[src/rtl/seg_scan_driver.sv]
// rtl/seg_scan_driver.sv - four-digit seven-segment scan driver with frame-synchronous load
module seg_scan_driver #(
    parameter int SCAN_DIV     = 100000,
    parameter int BLINK_FRAMES = 125
) (
    input  logic        clk,
    input  logic        rst,
    input  logic        en,
    input  logic        ld,
    input  logic [15:0] digits,
    input  logic [3:0]  dp_mask,
    input  logic [3:0]  blink_mask,
    input  logic        lz_en,
    output logic [7:0]  led,
    output logic [3:0]  ena,
    output logic        frame_done
);

    localparam int CW = (SCAN_DIV > 1) ? $clog2(SCAN_DIV) : 1;
    localparam int FW = (BLINK_FRAMES > 1) ? $clog2(BLINK_FRAMES) : 1;
    localparam logic [CW-1:0] SCAN_LAST  = CW'(SCAN_DIV - 1);
    localparam logic [FW-1:0] FRAME_LAST = FW'(BLINK_FRAMES - 1);

    logic [CW-1:0] scan_cnt;
    logic [FW-1:0] frame_cnt;
    logic [1:0]    idx;
    logic          blink_phase;

    logic [15:0]   sh_digits;
    logic [3:0]    sh_dp;
    logic [3:0]    sh_blink;
    logic          sh_lz;

    logic [15:0]   pd_digits;
    logic [3:0]    pd_dp;
    logic [3:0]    pd_blink;
    logic          pd_lz;
    logic          pend;

    logic          terminal;
    logic          wrap;
    logic [3:0]    code [4];
    logic [3:0]    lead_zero;
    logic [3:0]    cur_code;
    logic          suppress;
    logic [7:0]    seg_next;

    function automatic logic [7:0] seg_map(input logic [3:0] c);
        logic [7:0] s;
        case (c)
            4'h0:    s = 8'hFC;
            4'h1:    s = 8'h60;
            4'h2:    s = 8'hDA;
            4'h3:    s = 8'hF2;
            4'h4:    s = 8'h66;
            4'h5:    s = 8'hB6;
            4'h6:    s = 8'hBE;
            4'h7:    s = 8'hE0;
            4'h8:    s = 8'hFE;
            4'h9:    s = 8'hF6;
            4'hA:    s = 8'h02;
            4'hB:    s = 8'h00;
            4'hC:    s = 8'h9C;
            4'hD:    s = 8'h7A;
            4'hE:    s = 8'h9E;
            default: s = 8'h8E;
        endcase
        return s;
    endfunction

    assign terminal = (scan_cnt == SCAN_LAST);
    assign wrap     = terminal && (idx == 2'd0);

    // lead_zero[i]: digit i and every digit to its left hold code 0
    always_comb begin
        for (int i = 0; i < 4; i++) begin
            code[i] = sh_digits[i*4 +: 4];
        end
        lead_zero    = 4'b0000;
        lead_zero[3] = (code[3] == 4'h0);
        for (int i = 2; i >= 0; i--) begin
            lead_zero[i] = lead_zero[i+1] && (code[i] == 4'h0);
        end
    end

    always_comb begin
        cur_code = code[idx];
        suppress = sh_lz && (idx != 2'd0) && lead_zero[idx];
        seg_next = 8'h00;
        if (!(blink_phase && sh_blink[idx])) begin
            seg_next = (suppress ? 8'h00 : seg_map(cur_code)) | {7'b0, sh_dp[idx]};
        end
    end

    always_ff @(posedge clk or negedge rst) begin
        if (!rst) begin
            led         <= 8'h00;
            ena         <= 4'b0000;
            frame_done  <= 1'b0;
            idx         <= 2'd3;
            scan_cnt    <= '0;
            frame_cnt   <= '0;
            blink_phase <= 1'b0;
            sh_digits   <= 16'hBBBB;
            sh_dp       <= 4'b0000;
            sh_blink    <= 4'b0000;
            sh_lz       <= 1'b0;
            pd_digits   <= 16'hBBBB;
            pd_dp       <= 4'b0000;
            pd_blink    <= 4'b0000;
            pd_lz       <= 1'b0;
            pend        <= 1'b0;
        end else begin
            frame_done <= 1'b0;
            if (!en) begin
                led         <= 8'h00;
                ena         <= 4'b0000;
                idx         <= 2'd3;
                scan_cnt    <= '0;
                frame_cnt   <= '0;
                blink_phase <= 1'b0;
                // Dark display cannot tear, so loads bypass the pending stage
                if (ld) begin
                    sh_digits <= digits;
                    sh_dp     <= dp_mask;
                    sh_blink  <= blink_mask;
                    sh_lz     <= lz_en;
                end
            end else begin
                led <= seg_next;
                ena <= 4'b0001 << idx;
                if (terminal) begin
                    scan_cnt <= '0;
                    idx      <= idx - 2'd1;
                end else begin
                    scan_cnt <= scan_cnt + 1'b1;
                end
                if (wrap) begin
                    frame_done <= 1'b1;
                    if (frame_cnt == FRAME_LAST) begin
                        frame_cnt   <= '0;
                        blink_phase <= ~blink_phase;
                    end else begin
                        frame_cnt <= frame_cnt + 1'b1;
                    end
                    pend <= 1'b0;
                    if (ld) begin
                        sh_digits <= digits;
                        sh_dp     <= dp_mask;
                        sh_blink  <= blink_mask;
                        sh_lz     <= lz_en;
                    end else if (pend) begin
                        sh_digits <= pd_digits;
                        sh_dp     <= pd_dp;
                        sh_blink  <= pd_blink;
                        sh_lz     <= pd_lz;
                    end
                end else if (ld) begin
                    pd_digits <= digits;
                    pd_dp     <= dp_mask;
                    pd_blink  <= blink_mask;
                    pd_lz     <= lz_en;
                    pend      <= 1'b1;
                end
            end
        end
    end

endmodule

[config.mk]
export PLATFORM = ihp-sg13g2
export DESIGN_NAME = seg_scan_driver
export DESIGN_NICKNAME = d
export VERILOG_FILES = /design/src/rtl/seg_scan_driver.sv
export SDC_FILE = /design/constraint.sdc
export NUM_CORES = 1
export LEC_CHECK = 0
export BUFFER_PORTS_ARGS = -buffer_cell sg13g2_buf_2
export CORE_UTILIZATION = 50
export DETAILED_ROUTE_END_ITERATION = 16
export PLACE_DENSITY = 0.82
export SLEW_MARGIN = 10
export SYNTH_ARGS = -nofsm -noshare
export SYNTH_HDL_FRONTEND = slang
export SYNTH_SLANG_ARGS = --single-unit
[constraint.sdc]
create_clock -name clk -period 1.7 [get_ports clk]
set_input_delay 0.34 -clock clk [delete_from_list [all_inputs] [get_ports clk]]
set_output_delay 0.34 -clock clk [all_outputs]
set_load 0.01 [all_outputs]
==> flow_summary.toml, run 1 <==
[route]
routed-wl-metal3_mm = 5.88
detailedRoute.firstIterationViolations = 170
routed.top_layer = "Metal4"
vias_per_cell = 6.41
finalWirelength_mm = 14.4
detail-route-antenna-nets = 0
dr_wl_metal4_um = 368
drt_pre_antenna_iters = 4
routedLengthmetal2_mm = 8.14
routed-via-count = 3636
drc_errors = 0
wl_per_cell_um = 25.4

[grt]
largest_net_degree_at_the_start_of_global_routing = 17
grt_pass1_vias = 3646
grt_overflow = 0
antenna_found_initial = 0
grt_first_pass_wirelength_mm = 23.5
track_usage_pct = 7.51

[floorplanning]
die_area_um2 = 27100
die-height_um = 165
floorplan.die.width_um = 165
fp-row-count = 33
pin_count = 42
placeableCoreArea_um2 = 16100
initial_utilization_pct = 52.2
taps = 0

[cts]
post_cts.repair.setup_buffers = 0
clock_tree_from_tritoncts = "built"
clock_tree.buffer_depth = 2
cts_repair_resize_count = 0
clock_sink_count = 91
worstSkewPairLatency_ns = 0.34
cts_inserted_buffers = 17
holdBufCountCts = 0
clock-root-buffer = "sg13g2_buf_4"
htree_num_levels = 4
cts.clk_slew.worst_paths_ns = 0.03

[power]
seq_power_share_pct = 65.9
clkPwrFrac_pct = 26.2
comb_power_share_pct = 7.9
power.internal_uw = 3960
worst_ir_drop_vdd_v = 0.00611
netSwitchingPower_uw = 800
power.switching_fraction_pct = 16.8
power_leakage_uw = 0.477
power_density_nw_per_um2 = 513

[synthesis]
largest_area_contributor_in_the_synthesized_netlist = "sg13g2_dfrbpq_1"
syn-mean-instance-area_um2 = 17.6
yosys.cell_count.top_type = "sg13g2_dfrbpq_1"
ys_top_cells_by_area = "sg13g2_dfrbpq_1 (53%), sg13g2_a221oi_1 (4.5%), sg13g2_a21oi_1 (4.4%)"
seq_area_frac_synth_pct = 53.0
netlist-cell-type-count = 32
most_frequent_cells_after_synthesis = "sg13g2_dfrbpq_1 (91), sg13g2_inv_1 (52), sg13g2_a21oi_1 (41)"
synth.cell_area_um2 = 8410
yosys_register_bits = 91
synth_top_area_share_pct = 53.0
yosys_warnings = 1
synth_top_flop_cell = "sg13g2_dfrbpq_1"
synth_net_count = 508
post_synth_inst_count = 479

[min_path]
min_path_cells = 2
hold_path_class = "primary input to flip-flop"

[sta]
finalClockSkew_ns = 0.0105
timing.final.max_slew_violations = 0
worst_slew_margin_rel_pct = 84.7
post-route-min-period_ns = 1.60
layout_worst_path_cycle_share_pct = 94.1
fmax_mhz = 625
rsz0062_at_grt = "false"
pins_over_their_fanout_limit = 1
timing_worst_slew_pin_value_ns = 0.384
finalHoldViolCount = 0
layout_setup_ws_ns = 0.0998
setup-tns-final_ns = 0
timing.final.setup_violations = 0

[job]
max_cap_violations = 0

[outcome]
run_status = "finished, violations left"
violations = "max-fanout violations"

[cells_and_area]
synthToLayoutAreaGrowth_pct = 10.4
fin_nets = 593
final_layout_size_suffix_gt1_share_pct = 11.8
antenna_cells = 0

[placed_design]
placement.setup.worst_slack_ns = 0.0942
dp.final_hpwl_mm = 11.2
io_buffers = 41
place_congestion = 0.476

[setup_path]
setup.worst_path.class = "flip-flop to flip-flop"
worst-path-max-fanout = 8
cp.arrival_ns = 1.81
cell_count_of_the_worst_reg_to_reg_path = 8
start_kind = "flip-flop"
setup.worst_path.end_class = "flip-flop"
worstPathRequired_ns = 1.91
==> path summary, 6_finish.rpt <==
| path | from | slack, ns | end |
|---|---|---|---|
| worst max-delay path | scan_cnt[0]$_DFF_PN0_ | 0.1 | pd_digits[3]$_DFFE_PN1P_ |
| worst min register to register | pd_digits[6]$_DFFE_PN0P_ | 0.30 | sh_digits[6]$_DFFE_PN0P_ |
| min in group asynchronous | rst | 0.36 | pd_dp[1]$_DFFE_PN0P_ |
| worst min-delay path | digits[0] | 0.15 | pd_digits[0]$_DFFE_PN1P_ |
| max in group asynchronous | rst | 0.96 | pd_digits[11]$_DFFE_PN1P_ |
| worst max register to register | scan_cnt[0]$_DFF_PN0_ | 0.1 | pd_digits[3]$_DFFE_PN1P_ |
==> registers in the layout, summed over array words and instances, names as in the netlist, 2 cells and up <==
name and flops:
scan_cnt 17, pd_digits 16, sh_digits 16, led 8, frame_cnt 7, ena 4
pd_blink 4, pd_dp 4, sh_blink 4, sh_dp 4, idx 2
==> stage by stage <==
| stage | util [%] | cell area [µm²] | cells | power (µW) | hold slack, ns |
|---|---|---|---|---|---|
| after floorplan | - | 8410 | 479 | 3390 | 0.270 |
| after global placement | 55.0 | 8850 | 544 | 3520 | 0.282 |
| after detailed placement | 55.0 | 8850 | 544 | 3540 | 0.290 |
| after CTS | 57.6 | 9270 | 566 | 4780 | 0.139 |
| after global routing | 57.6 | 9280 | 567 | 4920 | 0.117 |
| final | 57.6 | 9280 | 567 | 4760 | 0.153 |
==> logic make-up after synthesis <==
| group | Yosys count | share of synthesized area, % |
|---|---|---|
| compound gates | 108 | 13.6 |
| xor+xnor | 20 | 3.45 |
| buf+inv | 89 | 7.85 |
| flops | 91 | 53.0 |
| mux | 21 | 5.96 |
| simple gates | 150 | 16.1 |
==> cell usage in the layout, fill, tap and decap left out, types with 2 or more instances in the layout <==
cell              n
sg13g2_dfrbpq_1  91
sg13g2_buf_1     58
sg13g2_inv_1     57
sg13g2_buf_2     45
sg13g2_a21oi_1   41
sg13g2_nor2_1    36
sg13g2_o21ai_1   35
sg13g2_nand2_1   30
sg13g2_a221oi_1  26
sg13g2_nor3_1    17
sg13g2_buf_8     16
sg13g2_nor2b_1   15
sg13g2_mux2_1    15
sg13g2_xor2_1    12
sg13g2_nand3b_1   8
sg13g2_nand4_1    8
sg13g2_xnor2_1    8
sg13g2_nand2b_1   7
sg13g2_nand3_1    7
sg13g2_mux4_1     6
sg13g2_nor4_1     5
sg13g2_a21o_1     5
sg13g2_and2_1     4
sg13g2_or2_1      3
sg13g2_or3_1      3
sg13g2_and4_1     2
sg13g2_nor4_2     2
==> area by class of cell <==
cell class / instances / area, µm²
Clock buffer: 17 / 392
Clock inverter: 5 / 27.2
Fill cell: 849 / 6830
Inverter: 52 / 283
Multi-Input combinational cell: 299 / 3290
Sequential cell: 91 / 4460
Timing Repair Buffer: 103 / 829
==> power by group through the flow <==
stage,Clock [µW],Sequential [µW],Combinational [µW]
floorplan,0,3150,243
global placement,0,3160,360
detailed placement,0,3170,375
CTS,1270,3140,378
global route,1350,3150,423
finish,1250,3140,378
==> critical path: stages (launching register included) <==
cell	delay, ns
sg13g2_dfrbpq_1	0.25
sg13g2_and4_1	0.23
sg13g2_nand4_1	0.16
sg13g2_buf_1	0.13
sg13g2_or3_1	0.25
sg13g2_nand2_2	0.06
sg13g2_buf_1	0.19
sg13g2_buf_1	0.14
sg13g2_o21ai_1	0.07
==> metal layers <==
| layer | up-vias | global-route usage (%) |
|---|---|---|
| Metal5 | - | 0 |
| Metal4 | 0 | 0.101 |
| Metal3 | 72 | 10.9 |
| Metal2 | 1660 | 20.1 |
| Metal1 | 1904 | - |
Note: power is estimated with default switching activity, not from simulation.
==> inputs of run 2 (changes only) <==
==> constraint.sdc (replaced) <==
create_clock -name clk -period 1.8 [get_ports clk]
set_input_delay 0.36 -clock clk [delete_from_list [all_inputs] [get_ports clk]]
set_output_delay 0.36 -clock clk [all_outputs]
set_load 0.01 [all_outputs]
==> run 2 against run 1 <==
The run still ends with max-fanout violations unresolved; hold slack better by 0.020 ns; final cell count is 0.88% lower; register-to-register slack better by 0.12 ns; critical path type unchanged; largest cell class unchanged; largest power group unchanged.
==> flow_summary.toml, run 2 (same netlist as run 1, synthesis figures left out) <==
[cells_and_area]
non_filler_cells_in_the_finished_layout = 562
antenna_cells = 0
largest_reg_flops = 17
nFillCells = 849
fin_nets = 588
finish.utilization_pct = 57.4
layout_common_cells = "sg13g2_dfrbpq_1 (91), sg13g2_inv_1 (57), sg13g2_buf_1 (55), sg13g2_buf_2 (42), sg13g2_a21oi_1 (41)"
multiInputGateArea_um2 = 3290
final_area_um2 = 9240
max_flop_register = "scan_cnt"
synthToLayoutAreaGrowth_pct = 9.95
mostFrequentLayoutCell = "sg13g2_dfrbpq_1"
layout_top_registers = "scan_cnt (17), pd_digits (16), sh_digits (16)"
final_layout_size_suffix_gt1_share_pct = 11.6
area.sequential_um2 = 4460

[cts]
clock-root-buffer = "sg13g2_buf_4"
clock_sink_count = 91
worstSkewPairLatency_ns = 0.34
cts_inserted_buffers = 17
holdBufCountCts = 0
htree_num_levels = 4
clock_tree_from_tritoncts = "built"
post_cts.repair.setup_buffers = 0
cts.clk_slew.worst_paths_ns = 0.03
clock_tree.buffer_depth = 2
cts_repair_resize_count = 0

[power]
power.internal_uw = 3740
comb_power_share_pct = 7.9
power_leakage_uw = 0.478
power_density_nw_per_um2 = 486
clkPwrFrac_pct = 26.1
power.switching_fraction_pct = 16.6
worst_ir_drop_vdd_v = 0.00618
seq_power_share_pct = 66.0
p_total_uw = 4490
netSwitchingPower_uw = 746

[route]
routed.top_layer = "Metal5"
finalWirelength_mm = 14.1
dr_wl_metal4_um = 565
drc_errors = 0
routed-wl-metal3_mm = 5.76
routed-via-count = 3635
wl_per_cell_um = 25.2
vias_per_cell = 6.47
routedLengthmetal2_mm = 7.79
drt_pre_antenna_iters = 5
detail-route-antenna-nets = 0
detailedRoute.firstIterationViolations = 217

[sta]
timing.final.setup_violations = 0
fmax_mhz = 633
setup-tns-final_ns = 0
finalHoldViolCount = 0
finalClockSkew_ns = 0.00433
worst_slew_margin_rel_pct = 76.5
post-route-min-period_ns = 1.58
rsz0062_at_grt = "false"
timing_worst_slew_pin_value_ns = 0.590
layout_worst_path_cycle_share_pct = 87.7
pins_over_their_fanout_limit = 1
timing.final.max_slew_violations = 0

[floorplanning]
die-height_um = 165
pin_count = 42
fp-row-count = 33
floorplan.die.width_um = 165
die_area_um2 = 27100
placeableCoreArea_um2 = 16100
taps = 0
initial_utilization_pct = 52.2

[setup_path]
worst_setup_path_endpoint = "sh_digits[1]$_DFFE_PN1P_"
setup.worst_path.class = "flip-flop to flip-flop"
worst_r2r_endpoint = "sh_digits[1]$_DFFE_PN1P_"
minimum_setup_slack_among_reg_to_reg_paths_ns = 0.22
cp.arrival_ns = 1.77
start_kind = "flip-flop"
setup.worst_path.end_class = "flip-flop"
regToRegStartpoint = "scan_cnt[0]$_DFF_PN0_"
worst-path-max-fanout = 7
cell_count_of_the_worst_reg_to_reg_path = 7
worstPathRequired_ns = 1.99
crit_path_start = "scan_cnt[0]$_DFF_PN0_"

[min_path]
hold_path_class = "primary input to flip-flop"

[job]
max_cap_violations = 0

[grt]
track_usage_pct = 7.48
grt_pass1_vias = 3697
antenna_found_initial = 0
grt_first_pass_wirelength_mm = 23.2
largest_net_degree_at_the_start_of_global_routing = 17
grt_overflow = 0

[placed_design]
dp.final_hpwl_mm = 11.2
io_buffers = 41
place_congestion = 0.493
dpl.cell_count = 540
dpl_cell_area_um2 = 8830

[outcome]
violations = "max-fanout violations"
run_status = "finished, violations left"
-- run 2: layout make-up --
cell class / count / area share, %
flip-flops and latches: 91 / 48.2
inverters: 52 / 3.06
multi-input cells: 299 / 35.6
repair buffers: 98 / 8.60
clock buffers: 17 / 4.24
clock inverters: 5 / 0.294
-- run 2: per-stage QoR --
stage / hold WS [ns] / setup slack [ns]
global placement: 0.283 / 0.309
detailed placement: 0.285 / 0.233
finish: 0.173 / 0.221
CTS: 0.160 / 0.228
floorplan: 0.270 / 0.423
global route: 0.141 / 0.0742
-- run 2: worst min-delay path by stage --
| stage | slack [ns] | startpoint | cells past startpoint | endpoint |
|---|---|---|---|---|
| after global routing | 0.14 | digits[0] | 2 | pd_digits[0]$_DFFE_PN1P_ |
| after floorplan | 0.27 | pd_digits[0]$_DFFE_PN1P_ | 2 | pd_digits[0]$_DFFE_PN1P_ |
| after detailed placement | 0.29 | pd_digits[12]$_DFFE_PN1P_ | 2 | pd_digits[12]$_DFFE_PN1P_ |
| after CTS | 0.16 | digits[12] | 2 | pd_digits[12]$_DFFE_PN1P_ |
| after global placement | 0.28 | pd_digits[5]$_DFFE_PN1P_ | 2 | pd_digits[5]$_DFFE_PN1P_ |
| final | 0.17 | digits[0] | 2 | pd_digits[0]$_DFFE_PN1P_ |
-- run 2: critical path: stages (launching register included) --
cell	delay, ns
sg13g2_dfrbpq_1	0.24
sg13g2_and4_1	0.23
sg13g2_nand4_1	0.15
sg13g2_buf_1	0.15
sg13g2_nor3_2	0.19
sg13g2_o21ai_1	0.14
sg13g2_buf_1	0.16
sg13g2_a221oi_1	0.18
-- run 2: routing by layer --
| metal | up-vias | GRT usage (%) |
|---|---|---|
| Metal1 | 1886 | - |
| Metal3 | 110 | 11.3 |
| Metal4 | 7 | 0.304 |
| Metal2 | 1632 | 19.2 |
| Metal5 | - | 0 |
-- run 2: power groups by stage --
stage	combinational, µW	sequential (µW)	clock [µW]
after floorplan	230	2970	0
after global placement	344	2980	0
after detailed placement	354	2990	0
after CTS	357	2960	1190
after global routing	399	2980	1270
final	356	2960	1170
